Note: the PDK is modified. The flow below ran on IHP SG13G2 with a modified .lib file, in which the cells' delays, pin capacitances and power were randomly rescaled. The results are therefore not those of the original IHP SG13G2. The other PDK files (.lef, .gds, wire RC) are unchanged.

`src/rtl/fec_decode_engine.sv`:
```
// fec_decode_engine
// Hamming(16,11) SECDED decoder acting as a second master on data memory.
// Reads NUM_WORDS codewords (high byte first) starting at IN_BASE, corrects
// single-bit errors, flags double-bit errors and writes a 2-byte result
// {flags, 3'b000, d11..d9} / {d8..d1} per word starting at OUT_BASE.
//
// Ports:
//   clk        rising-edge clock
//   reset      asynchronous active-high reset
//   start      level request; a run launches on the first clk after it falls
//   done       high while the engine sits in its finished state
//   mem_addr   byte address driven during memory accesses, 0 otherwise
//   mem_rd_en  read strobe (mem_rdata is valid in the same cycle)
//   mem_rdata  combinational read data from memory
//   mem_wr_en  write strobe (memory captures on the next clk edge)
//   mem_wdata  write data
//
// Optional feature macro: FEC_ERR_COUNT_EN
//   Adds err_single_cnt / err_double_cnt (8-bit, saturating) counting words
//   classified as corrected-single and detected-double during the last run.

module fec_decode_engine #(
  parameter int IN_BASE   = 30,
  parameter int OUT_BASE  = 0,
  parameter int NUM_WORDS = 15
) (
  input  logic       clk,
  input  logic       reset,
  input  logic       start,
  output logic       done,
  output logic [7:0] mem_addr,
  output logic       mem_rd_en,
  input  logic [7:0] mem_rdata,
  output logic       mem_wr_en,
  output logic [7:0] mem_wdata
`ifdef FEC_ERR_COUNT_EN
  ,
  output logic [7:0] err_single_cnt,
  output logic [7:0] err_double_cnt
`endif
);

  typedef enum logic [2:0] {
    S_IDLE, S_ARM, S_RD_HI, S_RD_LO, S_DEC, S_WR_HI, S_WR_LO, S_DONE
  } state_t;

  // Codeword positions of d11..d1, packed 4 bits each with d1 in the low nibble.
  localparam logic [43:0] DPOS = {4'd15, 4'd14, 4'd13, 4'd12, 4'd11, 4'd10,
                                  4'd9, 4'd7, 4'd6, 4'd5, 4'd3};

  state_t      state;
  logic [6:0]  idx;
  logic [7:0]  hi_in;
  logic [7:0]  lo_in;
  logic [7:0]  lo_q;

  logic [15:0] cw;
  logic [3:0]  syn;
  logic        parity;
  logic [1:0]  flags;
  logic [10:0] data_raw;
  logic [10:0] data_fix;
  logic [7:0]  dec_hi;
  logic [7:0]  dec_lo;

  logic [6:0]  next_idx;
  logic [7:0]  in_addr;
  logic [7:0]  next_in_addr;
  logic [7:0]  out_addr;
  logic        last_word;

  assign cw = {hi_in, lo_in};

  // Each syndrome bit is the parity over the positions whose index has that
  // bit set, which equals the XOR of the indices of all set bits.
  assign syn[0] = ^(cw & 16'hAAAA);
  assign syn[1] = ^(cw & 16'hCCCC);
  assign syn[2] = ^(cw & 16'hF0F0);
  assign syn[3] = ^(cw & 16'hFF00);
  assign parity = ^cw;

  assign flags = parity ? 2'b01 : ((syn != 4'd0) ? 2'b10 : 2'b00);

  assign data_raw = {cw[15:9], cw[7:5], cw[3]};

  // Only a data bit whose position matches the syndrome is flipped; an odd
  // parity with syn pointing at a parity bit (or at p0) leaves data untouched.
  always_comb begin
    data_fix = data_raw;
    for (int j = 0; j < 11; j++) begin
      data_fix[j] = data_raw[j] ^ (parity && (syn == DPOS[j*4 +: 4]));
    end
  end

  assign dec_lo = data_fix[7:0];
  assign dec_hi = {flags, 3'b000, data_fix[10:8]};

  assign next_idx     = idx + 7'd1;
  assign in_addr      = 8'(IN_BASE) + {idx, 1'b0};
  assign next_in_addr = 8'(IN_BASE) + {next_idx, 1'b0};
  assign out_addr     = 8'(OUT_BASE) + {idx, 1'b0};
  assign last_word    = (idx == 7'(NUM_WORDS - 1));

  // Outputs are registered: each transition loads the bus values that the
  // destination state must present, so non-access states default to zero.
  always_ff @(posedge clk or posedge reset) begin
    if (reset) begin
      state     <= S_IDLE;
      idx       <= 7'd0;
      hi_in     <= 8'd0;
      lo_in     <= 8'd0;
      lo_q      <= 8'd0;
      done      <= 1'b0;
      mem_addr  <= 8'd0;
      mem_rd_en <= 1'b0;
      mem_wr_en <= 1'b0;
      mem_wdata <= 8'd0;
`ifdef FEC_ERR_COUNT_EN
      err_single_cnt <= 8'd0;
      err_double_cnt <= 8'd0;
`endif
    end else begin
      mem_addr  <= 8'd0;
      mem_rd_en <= 1'b0;
      mem_wr_en <= 1'b0;
      mem_wdata <= 8'd0;
      case (state)
        S_IDLE: begin
          if (start) begin
            state <= S_ARM;
`ifdef FEC_ERR_COUNT_EN
            err_single_cnt <= 8'd0;
            err_double_cnt <= 8'd0;
`endif
          end
        end
        S_ARM: begin
          if (!start) begin
            state     <= S_RD_HI;
            mem_addr  <= in_addr;
            mem_rd_en <= 1'b1;
          end
        end
        S_RD_HI: begin
          hi_in     <= mem_rdata;
          state     <= S_RD_LO;
          mem_addr  <= in_addr + 8'd1;
          mem_rd_en <= 1'b1;
        end
        S_RD_LO: begin
          lo_in <= mem_rdata;
          state <= S_DEC;
        end
        S_DEC: begin
          lo_q      <= dec_lo;
          state     <= S_WR_HI;
          mem_addr  <= out_addr;
          mem_wr_en <= 1'b1;
          mem_wdata <= dec_hi;
`ifdef FEC_ERR_COUNT_EN
          if (flags == 2'b01 && err_single_cnt != 8'hFF)
            err_single_cnt <= err_single_cnt + 8'd1;
          if (flags == 2'b10 && err_double_cnt != 8'hFF)
            err_double_cnt <= err_double_cnt + 8'd1;
`endif
        end
        S_WR_HI: begin
          state     <= S_WR_LO;
          mem_addr  <= out_addr + 8'd1;
          mem_wr_en <= 1'b1;
          mem_wdata <= lo_q;
        end
        S_WR_LO: begin
          if (last_word) begin
            state <= S_DONE;
            done  <= 1'b1;
          end else begin
            idx       <= next_idx;
            state     <= S_RD_HI;
            mem_addr  <= next_in_addr;
            mem_rd_en <= 1'b1;
          end
        end
        S_DONE: begin
          if (start) begin
            state <= S_ARM;
            done  <= 1'b0;
            idx   <= 7'd0;
`ifdef FEC_ERR_COUNT_EN
            err_single_cnt <= 8'd0;
            err_double_cnt <= 8'd0;
`endif
          end
        end
        default: state <= S_IDLE;
      endcase
    end
  end

endmodule

```
`config.mk`:
```
export PLATFORM = ihp-sg13g2
export DESIGN_NAME = fec_decode_engine
export DESIGN_NICKNAME = d
export VERILOG_FILES = /design/src/rtl/fec_decode_engine.sv
export SDC_FILE = /design/constraint.sdc
export NUM_CORES = 1
export LEC_CHECK = 0
export BUFFER_PORTS_ARGS = -buffer_cell sg13g2_buf_2
export CORE_ASPECT_RATIO = 1.75
export CORE_MARGIN = 20
export CORE_UTILIZATION = 63
export CTS_BUF_LIST = sg13g2_buf_4 sg13g2_buf_8 sg13g2_buf_16
export DETAILED_ROUTE_END_ITERATION = 12
export LIB_FILES = /design/modified/sg13g2_stdcell_typ_1p20V_25C.lib
export PLACE_DENSITY = 0.95
export SYNTH_ARGS = -nofsm -noshare
export SYNTH_HDL_FRONTEND = slang
export SYNTH_SLANG_ARGS = --single-unit
```
`constraint.sdc`:
```
create_clock -name clk -period 4.16 [get_ports clk]
set_input_delay 0.208 -clock clk [delete_from_list [all_inputs] [get_ports clk]]
set_output_delay 0.208 -clock clk [all_outputs]
set_load 0.05 [all_outputs]
```
`ihp-sg13g2_excerpts/config.mk`:
```
# Excerpt of ihp-sg13g2/config.mk
# The design's config.mk overrides what is set with ?=.
export DONT_USE_CELLS += \
sg13g2_lgcp_1 \
sg13g2_sighold \
sg13g2_slgcp_1 \
sg13g2_dfrbp_2
export IO_PLACER_V ?= Metal2
export IO_PLACER_H ?= Metal3
export CORE_MARGIN ?= 17.5
export PLACE_DENSITY ?= 0.65
export MIN_ROUTING_LAYER    ?= Metal2
export MAX_ROUTING_LAYER    ?= Metal5
```
`ihp-sg13g2_excerpts/tech.lef`:
```
# Excerpt of ihp-sg13g2/lef/sg13g2_tech.lef
LAYER Metal2
  TYPE ROUTING ;
  DIRECTION VERTICAL ;
  PITCH 0.48 ;
  WIDTH 0.20 ;
END Metal2
LAYER Metal3
  TYPE ROUTING ;
  DIRECTION HORIZONTAL ;
  PITCH 0.42 ;
  WIDTH 0.20 ;
END Metal3
LAYER Metal4
  TYPE ROUTING ;
  DIRECTION VERTICAL ;
  PITCH 0.48 ;
  WIDTH 0.20 ;
END Metal4
LAYER Metal5
  TYPE ROUTING ;
  DIRECTION HORIZONTAL ;
  PITCH 0.42 ;
  WIDTH 0.20 ;
END Metal5
# Excerpt of ihp-sg13g2/lef/sg13g2_stdcell.lef
SITE CoreSite
  CLASS CORE ;
  SIZE 0.48 BY 3.78 ;
END CoreSite
```
`ihp-sg13g2_excerpts/setRC.tcl`:
```
# Excerpt of ihp-sg13g2/setRC.tcl
# Resistance in kohm and capacitance in pF, per um of wire. Final timing uses extracted values instead.
set_layer_rc -layer Metal2 -resistance 2.53519E-03 -capacitance 1.69121E-04
set_layer_rc -layer Metal3 -resistance 1.54329E-03 -capacitance 1.82832E-04
set_layer_rc -layer Metal4 -resistance 6.31424E-04 -capacitance 1.66454E-04
set_layer_rc -layer Metal5 -resistance 6.84051E-04 -capacitance 8.57431E-05
set_wire_rc -signal -resistance 2.07259E-03 -capacitance 1.73072E-04
set_wire_rc -clock -resistance 2.48603E-03 -capacitance 1.44812E-04
```
`ihp-sg13g2_excerpts/modified/cells.lib`:
```
/* modified .lib: these are not the original PDK's values */
/* Excerpt of the modified library that the flow read. Cells: for some kinds of gate, the type with
   the most instances after synthesis (run 1). Some cells of the worst setup path after synthesis
   (run 1) are included. Delay tables are given for some arcs of that path, cut to the rows and
   columns near its slews and loads. Of an arc's conditions, only those that set its delay on the
   path are kept. Further tables are examples, with their first few index points only. Other cells,
   attributes and tables are omitted. */
/* /design/modified/sg13g2_stdcell_typ_1p20V_25C.lib (modified) */
library (sg13g2_stdcell_typ_1p20V_25C) {
  delay_model : table_lookup;
  capacitive_load_unit (1,pf);
  leakage_power_unit : "1pW";
  time_unit : "1ns";
  voltage_unit : "1V";
  nom_voltage : 1.2;
  power_lut_template (POWER_7x7ds1) {
    variable_1 : input_transition_time;
    variable_2 : total_output_net_capacitance;
  }
  lu_table_template (TIMING_DELAY_7x7ds1) {
    variable_1 : input_net_transition;
    variable_2 : total_output_net_capacitance;
  }
  power_lut_template (passive_POWER_7x1ds1) {
    variable_1 : input_transition_time;
  }
  cell (sg13g2_a221oi_1) {
    area : 14.5152;
    cell_leakage_power : 170.484;
    pin (Y) {
      direction : "output";
      function : "!((A1*A2)+(B1*B2)+C1)";
      timing () {
        related_pin : "A2";
        timing_sense : negative_unate;
        timing_type : combinational;
        when : "(A1 * B1 * !B2 * !C1)";
        cell_rise (TIMING_DELAY_7x7ds1) {
          index_1 ("0.174, 0.3294, 0.6408");
          index_2 ("0.001, 0.0234");
          values ( \
            "0.335511, 0.73898", \
            "0.396449, 0.822767", \
            "0.478025, 0.963519" \
          );
        }
      }
    }
    pin (A1) {
      direction : "input";
      capacitance : 0.00367852;
    }
    pin (A2) {
      direction : "input";
      capacitance : 0.00372306;
    }
    pin (B1) {
      direction : "input";
      capacitance : 0.00362642;
    }
    pin (B2) {
      direction : "input";
      capacitance : 0.00374553;
    }
    pin (C1) {
      direction : "input";
      capacitance : 0.00354132;
    }
  }
  cell (sg13g2_and2_1) {
    area : 9.072;
    cell_leakage_power : 185.774;
    pin (X) {
      direction : "output";
      function : "(A*B)";
      timing () {
        related_pin : "A";
        timing_sense : positive_unate;
        timing_type : combinational;
        cell_rise (TIMING_DELAY_7x7ds1) {
          index_1 ("0.0186, 0.0966, 0.174");
          index_2 ("0.001, 0.0234");
          values ( \
            "0.118673, 0.241797", \
            "0.176292, 0.301159", \
            "0.214104, 0.340449" \
          );
        }
      }
    }
    pin (A) {
      direction : "input";
      capacitance : 0.00246628;
    }
    pin (B) {
      direction : "input";
      capacitance : 0.00246004;
    }
  }
  cell (sg13g2_buf_1) {
    area : 7.2576;
    cell_leakage_power : 161.063;
    pin (X) {
      direction : "output";
      function : "A";
      timing () {
        related_pin : "A";
        timing_sense : positive_unate;
        timing_type : combinational;
        cell_rise (TIMING_DELAY_7x7ds1) {
          index_1 ("0.0186, 0.0966, 0.174");
          index_2 ("0.001, 0.0234, 0.039");
          values ( \
            "0.056659, 0.131459, 0.181136", \
            "0.0945907, 0.17012, 0.219877", \
            "0.118318, 0.194688, 0.244351" \
          );
        }
      }
    }
    pin (A) {
      direction : "input";
      capacitance : 0.00251236;
    }
  }
  cell (sg13g2_dfrbpq_1) {
    area : 48.9888;
    cell_leakage_power : 1107.82;
    pin (Q) {
      direction : "output";
      function : "IQ";
      timing () {
        related_pin : "CLK";
        timing_sense : non_unate;
        timing_type : rising_edge;
        cell_rise (TIMING_DELAY_7x7ds1) {
          index_1 ("0.0186, 0.0966");
          index_2 ("0.001, 0.0234, 0.039");
          values ( \
            "0.214147, 0.303532, 0.362875", \
            "0.26562, 0.355792, 0.415294" \
          );
        }
      }
    }
    pin (CLK) {
      direction : "input";
      capacitance : 0.00304665;
      internal_power () {
        rise_power (passive_POWER_7x1ds1) {
          index_1 ("0.0186, 0.0966, 0.174");
          values ( \
            "0.0138085, 0.0133256, 0.0133586" \
          );
        }
      }
    }
    pin (D) {
      direction : "input";
      capacitance : 0.00156158;
    }
    pin (RESET_B) {
      direction : "input";
      capacitance : 0.00559533;
    }
    ff (IQ,IQN) {
      clear : "RESET_B'";
      clocked_on : "CLK";
      next_state : "D";
    }
  }
  cell (sg13g2_inv_1) {
    area : 5.4432;
    cell_leakage_power : 68.0435;
    pin (Y) {
      direction : "output";
      function : "!(A)";
      timing () {
        related_pin : "A";
        timing_sense : negative_unate;
        timing_type : combinational;
        cell_rise (TIMING_DELAY_7x7ds1) {
          index_1 ("0.0186, 0.0966, 0.174");
          index_2 ("0.001, 0.0234, 0.039");
          values ( \
            "0.0269398, 0.111215, 0.167859", \
            "0.0521818, 0.166866, 0.225768", \
            "0.0647917, 0.210949, 0.27672" \
          );
        }
      }
    }
    pin (A) {
      direction : "input";
      capacitance : 0.00332624;
    }
  }
  cell (sg13g2_mux2_1) {
    area : 18.144;
    cell_leakage_power : 256.193;
    pin (X) {
      direction : "output";
      function : "(!S*A0)+(S*A1)";
      timing () {
        related_pin : "A0";
        timing_sense : positive_unate;
        timing_type : combinational;
        cell_rise (TIMING_DELAY_7x7ds1) {
          index_1 ("0.0186, 0.0966, 0.174");
          index_2 ("0.001, 0.0234, 0.039");
          values ( \
            "0.123642, 0.234164, 0.303634", \
            "0.179222, 0.290264, 0.359885", \
            "0.217043, 0.329483, 0.399328" \
          );
        }
      }
    }
    pin (A0) {
      direction : "input";
      capacitance : 0.00272494;
    }
    pin (A1) {
      direction : "input";
      capacitance : 0.00282692;
    }
    pin (S) {
      direction : "input";
      capacitance : 0.0049493;
    }
  }
  cell (sg13g2_nand2_1) {
    area : 7.2576;
    cell_leakage_power : 93.4324;
    pin (Y) {
      direction : "output";
      function : "!(A*B)";
    }
    pin (A) {
      direction : "input";
      capacitance : 0.00291479;
    }
    pin (B) {
      direction : "input";
      capacitance : 0.0030079;
    }
  }
  cell (sg13g2_nand3_1) {
    area : 9.072;
    pin (Y) {
      direction : "output";
      function : "!(A*B*C)";
      timing () {
        related_pin : "A";
        timing_sense : negative_unate;
        timing_type : combinational;
        cell_fall (TIMING_DELAY_7x7ds1) {
          index_1 ("0.174, 0.3294, 0.6408");
          index_2 ("0.001, 0.0234");
          values ( \
            "0.127593, 0.37597", \
            "0.161138, 0.463698", \
            "0.209864, 0.598517" \
          );
        }
      }
    }
    pin (A) {
      direction : "input";
      capacitance : 0.00290857;
    }
    pin (B) {
      direction : "input";
      capacitance : 0.00303958;
    }
    pin (C) {
      direction : "input";
      capacitance : 0.00300896;
    }
  }
  cell (sg13g2_nor2_1) {
    area : 7.2576;
    cell_leakage_power : 117.751;
    pin (Y) {
      direction : "output";
      function : "!(A+B)";
      timing () {
        related_pin : "A";
        timing_sense : negative_unate;
        timing_type : combinational;
        cell_rise (TIMING_DELAY_7x7ds1) {
          index_1 ("0.0186, 0.0966");
          index_2 ("0.001, 0.0234");
          values ( \
            "0.0859932, 0.35448", \
            "0.134502, 0.418282" \
          );
        }
      }
    }
    pin (A) {
      direction : "input";
      capacitance : 0.00294946;
    }
    pin (B) {
      direction : "input";
      capacitance : 0.00283149;
    }
  }
  cell (sg13g2_o21ai_1) {
    area : 9.072;
    cell_leakage_power : 214.022;
    pin (Y) {
      direction : "output";
      function : "!((A1+A2)*B1)";
      timing () {
        related_pin : "A2";
        timing_sense : negative_unate;
        timing_type : combinational;
        cell_fall (TIMING_DELAY_7x7ds1) {
          index_1 ("0.0186, 0.0966, 0.174");
          index_2 ("0.001, 0.0234, 0.039");
          values ( \
            "0.0570175, 0.193826, 0.286897", \
            "0.0907201, 0.244674, 0.338948", \
            "0.109143, 0.286595, 0.385337" \
          );
        }
      }
      internal_power () {
        related_pin : "B1";
        rise_power (POWER_7x7ds1) {
          index_1 ("0.0186, 0.0966, 0.174");
          index_2 ("0.001, 0.0234");
          values ( \
            "0.00139817, 0.00182217", \
            "0.00127155, 0.00162731", \
            "0.00139397, 0.00150788" \
          );
        }
      }
    }
    pin (A1) {
      direction : "input";
      capacitance : 0.00350641;
    }
    pin (A2) {
      direction : "input";
      capacitance : 0.00347422;
    }
    pin (B1) {
      direction : "input";
      capacitance : 0.00333802;
    }
  }
  cell (sg13g2_or2_1) {
    area : 9.072;
    cell_leakage_power : 190.726;
    pin (X) {
      direction : "output";
      function : "(A+B)";
      timing () {
        related_pin : "A";
        timing_sense : positive_unate;
        timing_type : combinational;
        cell_rise (TIMING_DELAY_7x7ds1) {
          index_1 ("0.0186, 0.0966");
          index_2 ("0.001, 0.0234");
          values ( \
            "0.0834227, 0.181065", \
            "0.138425, 0.236841" \
          );
        }
      }
    }
    pin (A) {
      direction : "input";
      capacitance : 0.00283906;
    }
    pin (B) {
      direction : "input";
      capacitance : 0.00264169;
    }
  }
  cell (sg13g2_xnor2_1) {
    area : 14.5152;
    cell_leakage_power : 401.22;
    pin (Y) {
      direction : "output";
      function : "!(A^B)";
      timing () {
        related_pin : "A";
        timing_sense : non_unate;
        timing_type : combinational;
        cell_rise (TIMING_DELAY_7x7ds1) {
          index_1 ("0.0186, 0.0966, 0.174");
          index_2 ("0.001, 0.0234");
          values ( \
            "0.0870338, 0.298264", \
            "0.1311, 0.349733", \
            "0.158476, 0.394187" \
          );
        }
      }
      internal_power () {
        related_pin : "B";
        rise_power (POWER_7x7ds1) {
          index_1 ("0.0186, 0.0966");
          index_2 ("0.001, 0.0234, 0.039");
          values ( \
            "0.00588645, 0.00586198, 0.00572844", \
            "0.00563693, 0.00575359, 0.00572524" \
          );
        }
      }
    }
    pin (A) {
      direction : "input";
      capacitance : 0.00601532;
    }
    pin (B) {
      direction : "input";
      capacitance : 0.00544449;
    }
  }
  cell (sg13g2_xor2_1) {
    area : 14.5152;
    pin (X) {
      direction : "output";
      function : "(A^B)";
      timing () {
        related_pin : "A";
        timing_sense : positive_unate;
        timing_type : combinational;
        when : "!B";
        cell_rise (TIMING_DELAY_7x7ds1) {
          index_1 ("0.0966, 0.174, 0.3294");
          index_2 ("0.001, 0.0234");
          values ( \
            "0.173923, 0.386926", \
            "0.213779, 0.425771", \
            "0.272534, 0.483362" \
          );
        }
      }
    }
    pin (A) {
      direction : "input";
      capacitance : 0.00614744;
    }
    pin (B) {
      direction : "input";
      capacitance : 0.0054951;
    }
  }
}
```
# results with the modified .lib
Word level (Yosys, flattened, before mapping)
Index checks and enable logic that the tools add are counted.

storage, ports and cells
  output and inout port bits = 19
  bits of input ports = 11
  register bits = 53
  word-level logic and storage cells = 94

cells by class
  eq/ne operators = 24
  reduce and logical (&&, ||, !) cells = 24
  multiplexer cells = 20
  add/sub/neg operators = 5
  bitwise logic cells = 11

operator list
  kind                                                  count
  XOR reduction 16 bit                                  5
  case mux 8 bit (5 select lines)                       1
  equality test 4 bit (second input constant)           7
  case mux 3 bit (7 select lines)                       1
  adder 5 x 8 -> 8 bit (first input constant)           2
  adder 8 x 1 -> 8 bit (second input constant)          2
  2-to-1 mux 8 bit                                      2
  case mux 8 bit (2 select lines)                       1
  2-to-1 mux 7 bit                                      2
  case mux 7 bit (2 select lines)                       1
  equality test 3 bit (second input constant)           4
  equality test 4 x 3 -> 1 bit (second input constant)  3
  logical AND 1 bit                                     11
  bitwise XOR 1 bit                                     11
  2-to-1 mux 3 bit                                      3
  != test 2 bit (second input constant)                 4
  adder 7 x 1 -> 7 bit (second input constant)          1
  equality test 7 x 4 -> 1 bit (second input constant)  1
  equality test 3 x 2 -> 1 bit (second input constant)  2
  AND reduction 3 bit                                   2
  2-to-1 mux 1 bit                                      5
  equality test 4 x 2 -> 1 bit (second input constant)  1
  2-to-1 mux 2 bit                                      2
  nonzero test 4 bit                                    1
  8 further kinds                                       9

Longest topological paths before layout
Gate-level depths: netlist (run 1).

  depth in word-level cells = 5
  mapped depth = 8
  gate-level depth less buffers = 6

Worst setup path before layout (run 1)
Ideal clock, no wire load.

  kind = flip-flop to flip-flop
  from = reg hi_in[7]
  to = reg mem_wdata[1]
  buffers on the path = 0
  arrival = 2.168 ns
  required time = 3.974 ns
  clock period less this slack = 2.354 ns
  setup time = 0.186 ns
  cell stages (with the launch flop) = 7
  path slack = 1.806 ns
  path through = dfrbpq_1 xnor2_1 xor2_1 nand3_1 a221oi_1 xnor2_1 o21ai_1

on the way
  word-level cells in the longest chain between the ends = 5
  elaborated cells on any way between the ends = 9
  classes of those cells = 1 x eq/ne; 1 x mux; 1 x bitwise; 6 x reduce/logical

ends and longest elaborated chain
  what                                            RTL line  source
  start, declared                                 53        logic [7:0] hi_in;
  start signal, assigned                          145       hi_in <= mem_rdata;
  XOR reduction 16 bit, on equally long branches  n/a
  equality test 4 bit                             91        data_fix[j] = data_raw[j] ^ (parity && (syn == DPOS[j*4 +: 4]));
  logical AND 1 bit *                             91
  bitwise XOR 1 bit *                             91
  case mux 8 bit (2 select lines) *               127       case (state)
  end signal, assigned                            159       mem_wdata <= dec_hi;
  end signal, assigned                            171       mem_wdata <= lo_q;
  end, declared                                   35        output logic [7:0] mem_wdata

Every way passes the cells marked *; elsewhere a longest branch is shown, timed or not.
A chain may end at the register's enable or synchronous reset.

Final worst setup path (run 1)
  from = reg lo_in[7]
  to = reg lo_q[2]

on the way
  word-level cells in the longest chain between the ends = 4
  elaborated cells on any way between the ends = 7
  classes of those cells = 1 x eq/ne; 1 x bitwise; 5 x reduce/logical

ends and longest elaborated chain
  what                                            RTL line    source
  start, declared                                 54          logic [7:0] lo_in;
  start signal, assigned                          151         lo_in <= mem_rdata;
  XOR reduction 16 bit, on equally long branches  76, 77, 78
  equality test 4 x 3 -> 1 bit                    91
  logical AND 1 bit *                             91
  bitwise XOR 1 bit *                             91
  end signal, assigned                            155         lo_q <= dec_lo;
  end, declared                                   55          logic [7:0] lo_q;

Marked as above.

Cells and area after synthesis (run 1), for the excerpt's cell types
cells by type
  cell type                      count  total area (µm²)
  dfrbpq_1                       53     2596.4
  xnor2_1                        39     566.1
  o21ai_1                        38     344.7
  nand2_1                        29     210.5
  nand3_1                        25     226.8
  mux2_1                         16     290.3
  a221oi_1                       12     174.2
  buf_1                          10     72.6
  nor2_1                         10     72.6
  xor2_1                         7      101.6
  and2_1                         5      45.4
  inv_1                          4      21.8
  or2_1                          2      18.1
  types not in the excerpt (12)  31     339.3
  total                          281    5080.3

Worst setup path after synthesis (run 1), arc by arc
Ideal clock, no wire load.

launch
  kind = flip-flop to flip-flop
  launch clock arrival = 0.0000 ns

arc by arc
  cell type  arc       edge in and out  slew at the input (ns)  load (pF)  arc delay (ns)
  dfrbpq_1   CLK to Q  rise to rise     0.0000                  0.0203     0.2788
  xnor2_1    A to Y    rise to rise     0.1251                  0.0177     0.3093
  xor2_1     A to X    rise to rise     0.2864                  0.0178     0.4149
  nand3_1    A to Y    rise to fall     0.3129                  0.0147     0.3385
  a221oi_1   A2 to Y   fall to rise     0.2792                  0.0055     0.4603
  xnor2_1    B to Y    rise to rise     0.3166                  0.0037     0.2526
  o21ai_1    A2 to Y   rise to fall     0.1730                  0.0016     0.1134

end of the path
  arrival = 2.1679 ns
  required time = 3.9740 ns
  path slack = 1.8061 ns

# results with the modified .lib
==> impl_metrics.csv, run 1 <==
group,metric,value,unit
finish,drive_gt1_share,11.7,%
timing,rsz0062_at_grt,"no",
drt,firstDrtPassIters,4,
finish,final.fill_count,342,
hold_path,min_path_cells,2,
logic_synthesis,synth_top_area_share,51.1,%
logic_synthesis,synth_top_cell_by_area,"dfrbpq_1",
placed_design,dp_hpwl,6560,µm
drt,drt_iter0_markers,192,
drt,viasPerCell,6.78,
drt,drcViolationCount,0,
global_routing,grt_antenna_before_repair,0,
logic_synthesis,synth_seq_cells,53,
critical_path,critPathCaptureType,"register",
clock_network,h-tree-depth,3,
finish,multiInputGateArea,2380,µm²
timing,finalSetupViolCount,0,
finish,final_common_cell,"dfrbpq_1",
critical_path,cp-start-kind,"register",
timing,fanout_violations,0,
critical_path,ff2ff_setup_slack,1150,ps
floorplanning,rows,30,
critical_path,cp.arrival,3110,ps
finish,final_cell_mix,"53 x dfrbpq_1, 39 x xnor2_1, 38 x o21ai_1",
timing,fin_setup_tns,0,ps
drt,dr_total_vias,2250,
finish,fin_nets,342,
finish,antenna_cells,0,
clock_network,clk_latency,280,ps
logic_synthesis,avgSynthCellArea,18.1,µm²
finish,area_delta_synth_final,9.36,%
logic_synthesis,yosysWarnings,1,
critical_path,cp.required,4270,ps
timing,fmax,333,MHz
floorplanning,tap_cells,0,
global_routing,grt_pass1_vias,2087,
drt,drt_wl_total,8430,µm
clock_network,postCtsSetupBuffers,0,
drt,wl_per_cell,25.4,µm
timing,slew_headroom,59.3,%
power,vdd_drop_max,1.24,mV
clock_network,postCtsResizedCells,0,
logic_synthesis,synth_seq_area_share,51.1,%
timing,finalMaxSlewViolations,0,
logic_synthesis,yosys-top-cells-area,"dfrbpq_1 51%, xnor2_1 11%, o21ai_1 6.8%",
clock_network,hold_buffers,0,
clock_network,cts-root-buf,"buf_4",
clock_network,cts.path.max_buffers,2,
run,drv_cap,0,
global_routing,grt_max_degree,9,
finish,final_cell_area,5560,µm²
logic_synthesis,syn_area,5080,µm²
global_routing,grt_pass1_wl,13400,µm
timing,finalClockSkew,5.59,ps
finish,seqCellArea,2600,µm²
critical_path,reg2reg_to,"lo_q[2]",
drt,ant_nets,0,
critical_path,path_max_fanout,6,
global_routing,grt_usage,7.13,%
placed_design,gp_congestion,0.484,
critical_path,critical_path_class,"register to register",
floorplanning,die_x,108,µm
hold_path,hp-start,"mem_rdata[4]",
clock_network,cts_tree,"done",
global_routing,grt_overflow_total,0,
floorplanning,die_area,17100,µm²
critical_path,reg2reg_depth,6,
clock_network,cts_buffers,9,
timing,period_needed,3010,ps
hold_path,hp-class,"input pin to register",
critical_path,worstReg2RegStart,"lo_in[7]",
clock_network,cts.sinks,53,
floorplanning,die_h,159,µm
floorplanning,core,7670,µm²
placed_design,place_area,5410,µm²
floorplanning,start_util,66.2,%
logic_synthesis,synthCells,281,
logic_synthesis,syn-num-nets,292,
logic_synthesis,synth_cell_type_count,25,
hold_path,min_to,"lo_in[4]",
power,power_density,211,nW/µm²
placed_design,portBuffers,29,
power,power_leakage,285,nW
timing,worstMarginPinSlew,1020,ps
timing,period_share,72.3,%
floorplanning,ios,30,
timing,hold_viol_final,0,
clock_network,clk_pin_slew_worst_paths,60,ps
outcome,status,"completed",
==> layer usage <==
| metal | global-route usage (%) | routed length (µm) | share of wire (%) |
|---|---|---|---|
| Metal3 | 8.51 | 2910 | 34 |
| Metal4 | 0.914 | 754 | 8.9 |
| Metal5 | 0 | 29 | 0.34 |
| Metal2 | 20.2 | 4740 | 56 |
==> where the power goes <==
group / internal [mW] / switching [mW]
clock: 0.0864 / 0.111
sequential: 0.856 / 0.0103
combinational: 0.0331 / 0.0737
==> cells by family (layout without fill, tap and decap cells) <==
logic type / Yosys count / count (layout) / synth area share (%)
flops: 53 / 53 / 51.1
compound gates: 62 / 62 / 12.9
buf+inv: 15 / 66 / 2.14
simple gates: 88 / 88 / 14.6
mux: 17 / 17 / 6.11
xor+xnor: 46 / 46 / 13.1
==> stage by stage <==
step	util [%]	worst slack (ps)	hold WS, ps	power (mW)	std cells
after floorplan	-	1810	383	0.956	281
after global placement	70.5	1360	401	0.976	320
after detailed placement	70.5	1280	411	0.981	320
after CTS	72.4	1190	199	1.17	332
after global routing	72.4	939	188	1.20	332
final	72.4	1150	210	1.17	332
==> cell usage after synthesis (all sizes together) <==
cell type	count
nand2b	6
and4	1
and2	5
xor2	7
buf	10
nor4	2
or3	1
a21o	7
nor3	2
dlygate4sd2	1
a22oi	1
or2	2
mux2	17
xnor2	39
nand4	1
nand3	25
dfrbpq	53
a21oi	4
inv	4
nor2b	4
nor2	10
nand2	29
o21ai	38
a221oi	12
==> how the worst max path moves through the flow <==
| stage | startpoint | endpoint | slack (ps) | depth (start not counted) |
|---|---|---|---|---|
| floorplan | hi_in[7] | mem_wdata[1] | 1810 | 6 |
| global placement | hi_in[7] | lo_q[2] | 1360 | 6 |
| detailed placement | lo_in[7] | lo_q[2] | 1280 | 6 |
| CTS | lo_in[7] | mem_wdata[2] | 1190 | 6 |
| global route | lo_in[7] | mem_wdata[2] | 940 | 6 |
| finish | lo_in[7] | lo_q[2] | 1150 | 6 |
==> layout make-up <==
cell class	count	area share, %
clock buffers	9	2.35
clock inverters	3	0.294
inverters	4	0.392
multi-input cells	213	42.7
flip-flops and latches	53	46.7
repair buffers	50	7.48
==> worst max-delay path, cell delays in order (launching register included) <==
cell	delay, ps
dfrbpq_1	400
xor2_1	420
xnor2_1	520
nand3_1	430
a221oi_1	640
xnor2_1	310
o21ai_1	130
==> state kept, by name, summed over array words and instances, names as in the netlist <==
signal     flops
hi_in          8
done           1
mem_wr_en      1
mem_wdata      8
idx            7
lo_in          8
state          3
mem_addr       8
lo_q           8
mem_rd_en      1
Power figures use the tool's default switching activity.
==> run 2, diff against run 1 <==
- CORE_UTILIZATION: 63 -> 53
- PLACE_DENSITY: 0.95 -> 0.89
- clock period: 4.16 -> 2.4 ns (I/O delays scaled with it)
# results with the modified .lib
==> impl_metrics.csv, run 2 (synthesis gave the netlist of run 1 again) <==
group,metric,value,unit
finish,fin_nets,428,
timing,period_needed,2710,ps
timing,whs,107,ps
floorplanning,tap_cells,0,
finish,area_delta_synth_final,24.4,%
timing,period_share,113,%
drt,ant_nets,0,
timing,fanout_violations,0,
power,swShare,18.5,%
timing,slew_headroom,82.1,%
timing,worstMarginPinSlew,448,ps
placed_design,portBuffers,29,
drt,drcViolationCount,0,
drt,wl_metal2,5690,µm
power,clkPwrFrac,15.8,%
finish,utilization,69.0,%
clock_network,clk_pin_slew_worst_paths,60,ps
global_routing,grt_pass1_wl,15100,µm
floorplanning,die_area,19300,µm²
clock_network,cts_tree,"done",
critical_path,cp.required,2490,ps
timing,finalMaxSlewViolations,0,
power,combPwrFrac,16.2,%
drt,dr_total_vias,2748,
outcome,status,"finished, violations left",
finish,final.fill_count,401,
power,p_sw,0.409,mW
finish,final_common_cell,"buf_1",
critical_path,ff2ff_setup_slack,-310,ps
clock_network,cts.sinks,53,
outcome,violations,"setup timing",
critical_path,path_max_fanout,4,
global_routing,grt_overflow_total,0,
drt,wl_per_cell,25.6,µm
global_routing,grt_antenna_before_repair,0,
power,vdd_drop_max,4.45,mV
hold_path,min_to,"hi_in[5]",
drt,firstDrtPassIters,5,
floorplanning,ios,30,
drt,drt_wl_total,10700,µm
drt,drt_iter0_markers,207,
timing,hold_viol_final,0,
floorplanning,rows,33,
timing,fmax,369,MHz
floorplanning,die_h,170,µm
finish,final_cell_mix,"75 x buf_1, 56 x buf_2, 48 x dfrbpq_1",
run,drv_cap,0,
global_routing,grt_usage,7.28,%
clock_network,clk_latency,290,ps
clock_network,cts_buffers,9,
power,pwr-share-seq,68.0,%
hold_path,min_path_cells,2,
finish,antenna_cells,0,
clock_network,cts.path.max_buffers,2,
power,power_leakage,376,nW
placed_design,dp_hpwl,6990,µm
power,power_density,349,nW/µm²
drt,metal4_length,1350,µm
timing,setup_slack,-309,ps
timing,rsz0062_at_grt,"yes",
clock_network,hold_buffers,0,
critical_path,cp.arrival,2800,ps
drt,viasPerCell,6.57,
critical_path,critPathCaptureType,"register",
clock_network,h-tree-depth,3,
timing,finalSetupViolCount,11,
hold_path,hp-class,"input pin to register",
hold_path,hp-start,"mem_rdata[5]",
critical_path,cp-start-kind,"register",
timing,fin_setup_tns,-1820,ps
critical_path,slowest_delay,460,ps
critical_path,cpMostUsedCell,"buf_2",
placed_design,gp_congestion,0.477,
floorplanning,start_util,55.5,%
critical_path,crit_chain,"buf_1 > xnor2_1 > buf_2 > buf_1 > xnor2_1 > buf_2 > buf_2 > nand3_1 > buf_2 > a221oi_1 > xnor2_1 > o21ai_1",
floorplanning,core,9160,µm²
critical_path,worstReg2RegStart,"hi_in[7]",
timing,finalClockSkew,11.3,ps
critical_path,reg2reg_to,"lo_q[6]",
global_routing,grt_max_degree,9,
global_routing,grt_pass1_vias,2325,
finish,drive_gt1_share,18.4,%
drt,wl_metal3,3650,µm
critical_path,reg2reg_depth,12,
critical_path,crit_slowest_cell,"a221oi_1",
critical_path,critical_path_class,"register to register",
floorplanning,die_x,114,µm
power,power.internal,1.80,mW
clock_network,cts-root-buf,"buf_4",
## run 2: cell count changes in the layout (fill, tap and decap cells not counted), sizes merged
cell	before	now
buf	59	145
## run 2: power groups by stage
stage / registers [mW] / logic [mW] / clock network [mW]
floorplan: 1.52 / 0.137 / 0
global placement: 1.51 / 0.207 / 0
detailed placement: 1.52 / 0.216 / 0
CTS: 1.50 / 0.261 / 0.356
global route: 1.50 / 0.380 / 0.388
finish: 1.50 / 0.358 / 0.349
## run 2: how the worst max path moves through the flow
stage | startpoint | depth (start not counted) | slack [ps] | to
6_report | hi_in[7] | 12 | -310 | lo_q[6]
5_1_grt | hi_in[7] | 12 | -520 | lo_q[6]
4_1_cts | hi_in[6] | 9 | 3 | lo_q[6]
3_5_place_dp | hi_in[3] | 7 | -220 | lo_q[6]
3_3_place_gp | lo_in[7] | 7 | -100 | lo_q[2]
2_1_floorplan | hi_in[7] | 6 | 50 | mem_wdata[1]
## run 2: worst max-delay path, delay by kind of cell (launching register included)
| kind | cells | cell delay [ps] |
|---|---|---|
| flip-flops | 1 | 290 |
| AO/OA/AOI/OAI | 2 | 660 |
| XOR/XNOR | 3 | 660 |
| buffers and inverters | 6 | 800 |
| AND/OR/NAND/NOR | 1 | 110 |
## run 2: through the flow
step           instance area [µm²]  setup slack [ps]  power, mW  instances
2_1_floorplan                 5080              46.1       1.66        281
4_1_cts                       6000              3.10       2.11        389
6_report                      6320              -309       2.21        418
3_5_place_dp                  5640              -222       1.73        351
5_1_grt                       6320              -518       2.27        418
3_3_place_gp                  5640             -97.8       1.72        351
## run 2: per-layer routing
| layer | global-route usage [%] | part of all wire [%] | vias to the layer above |
|---|---|---|---|
| Metal1 | - | - | 1306 |
| Metal2 | 20.9 | 53 | 1247 |
| Metal3 | 8.56 | 34 | 191 |
| Metal4 | 1.23 | 13 | 4 |
| Metal5 | 0 | 0.13 | - |
## run 2: repair_timing
| action | in CTS | in global routing |
|---|---|---|
| gates resized for setup | 0 | 25 |
| pin swaps | 23 | 36 |
| endpoints found under the hold margin | 0 | 0 |
| endpoints found under the setup margin | 11 | 12 |
| setup buffers | 26 | 31 |
## run 2: cell type report
type | count | area (µm²) | share of cell area [%]
Sequential cell | 53 | 2610 | 41.2
Multi-Input combinational cell | 213 | 2380 | 37.6
Timing Repair Buffer | 136 | 1170 | 18.5
Clock buffer | 9 | 131 | 2.07
Inverter | 4 | 21.8 | 0.344
Clock inverter | 3 | 16.3 | 0.258
==> run 3, diff against run 2 <==
- CORE_ASPECT_RATIO: 1.75 -> 1.5
- CTS_CLUSTER_SIZE: not set -> 6
- GPL_TIMING_DRIVEN: not set -> 0
# results with the modified .lib
==> impl_metrics.csv, run 3 (synthesis gave the netlist of run 1 again) <==
group,metric,value,unit
global_routing,grt_antenna_before_repair,0,
drt,firstDrtPassIters,4,
drt,drt_wl_total,11800,µm
critical_path,cp.required,2490,ps
clock_network,cts_buffers,9,
critical_path,path_max_fanout,4,
global_routing,grt_pass1_vias,2471,
floorplanning,die_h,160,µm
floorplanning,tap_cells,0,
global_routing,grt_usage,7.53,%
clock_network,cts-root-buf,"buf_4",
placed_design,place_area,5500,µm²
drt,dr_total_vias,2831,
timing,whs,100,ps
drt,wl_per_cell,27.2,µm
timing,fmax,389,MHz
floorplanning,core,9340,µm²
drt,ant_nets,0,
clock_network,h-tree-depth,3,
drt,wl_metal3,4310,µm
clock_network,clk_pin_slew_worst_paths,70,ps
placed_design,gp_congestion,0.475,
finish,final_cell_area,6450,µm²
finish,final_common_cell,"buf_1",
outcome,violations,"setup timing",
placed_design,dp_hpwl,6760,µm
drt,drcViolationCount,0,
global_routing,grt_max_degree,9,
timing,worstMarginPinSlew,557,ps
global_routing,grt_overflow_total,0,
critical_path,critical_path_class,"register to register",
placed_design,portBuffers,29,
finish,final.fill_count,411,
floorplanning,rows,31,
clock_network,hold_buffers,0,
clock_network,clk_latency,300,ps
floorplanning,die_area,19200,µm²
drt,viasPerCell,6.52,
clock_network,cts_tree,"done",
outcome,status,"finished, violations left",
finish,multiInputGateArea,2410,µm²
hold_path,hp-class,"input pin to register",
timing,rsz0062_at_grt,"yes",
timing,setup_slack,-170,ps
timing,period_needed,2570,ps
timing,finalMaxSlewViolations,0,
power,power_density,344,nW/µm²
clock_network,cts.sinks,53,
clock_network,cts.path.max_buffers,2,
timing,fanout_violations,0,
timing,hold_viol_final,0,
drt,drt_iter0_markers,318,
critical_path,cp-start-kind,"register",
timing,period_share,107,%
finish,drive_gt1_share,20.7,%
finish,fin_nets,444,
timing,finalClockSkew,11.5,ps
finish,seqCellArea,2620,µm²
global_routing,grt_pass1_wl,16000,µm
critical_path,critPathCaptureType,"register",
power,power_leakage,381,nW
finish,final_cell_mix,"87 x buf_1, 60 x buf_2, 42 x dfrbpq_1",
floorplanning,ios,30,
finish,area_delta_synth_final,27.0,%
floorplanning,die_x,120,µm
floorplanning,start_util,54.4,%
timing,slew_headroom,77.8,%
power,vdd_drop_max,2.29,mV
drt,wl_metal2,6120,µm
critical_path,cp.arrival,2660,ps
run,drv_cap,0,
timing,finalSetupViolCount,10,
finish,antenna_cells,0,
drt,metal4_length,1360,µm
==> run 3: critical path, stage by stage (launching register included) <==
cell,delay [ps]
dfrbpq_1,310
xnor2_1,270
xnor2_1,240
buf_2,180
buf_8,100
nand3_1,190
buf_2,160
buf_1,90
a221oi_1,340
xnor2_1,270
o21ai_1,190
==> run 3: timing repair <==
| item | CTS | global route |
|---|---|---|
| gates resized for setup | 8 | 21 |
| endpoints found under the setup margin | 28 | 25 |
| setup buffers | 47 | 45 |
| cloned | 0 | 0 |
| pin swaps | 34 | 45 |
| endpoints found under the hold margin | 0 | 0 |
==> run 3: cell type report <==
type	count	area share, %
flip-flops and latches	53	40.6
multi-input cells	213	37.3
repair buffers	141	18.1
clock buffers	9	2.03
plain buffers	11	1.38
inverters	4	0.338
clock inverters	3	0.253
==> run 3: per-layer routing <==
metal	part of all wire, %	track usage, %	vias to the layer above
Metal1	-	-	1331
Metal2	52	21.7	1297
Metal3	37	9.08	201
Metal4	12	0.877	2
Metal5	0.0085	0	-
==> run 3: final timing paths <==
kind	start	depth (start not counted)	slack, ps	endpoint
setup / recovery	lo_in[4]	10	-170	lo_q[5]
hold / removal	mem_rdata[4]	2	100	hi_in[4]
setup reg to reg	lo_in[4]	10	-170	lo_q[5]
hold reg to reg	lo_q[3]	1	420	mem_wdata[3]
max in group asynchronous	reset	5	1340	mem_wdata[0]
min in group asynchronous	reset	3	320	state[0]
==> run 3: through the flow <==
step	setup WS (ps)	power, mW	util, %	setup TNS, ps	std cells
after floorplan	46.1	1.66	-	0	281
after global placement	-256	1.69	57.2	-2130	310
after detailed placement	-419	1.70	58.9	-4390	331
after CTS	-11.3	2.12	64.7	-11.3	390
after global routing	-305	2.27	69.1	-2430	434
final	-170	2.22	69.1	-802	434
==> run 3: power breakdown <==
part | total (mW) | switching (mW) | internal, mW
clock network | 0.362 | 0.212 | 0.150
registers | 1.50 | 0.0167 | 1.49
logic | 0.354 | 0.200 | 0.154
total | 2.22 | 0.428 | 1.79
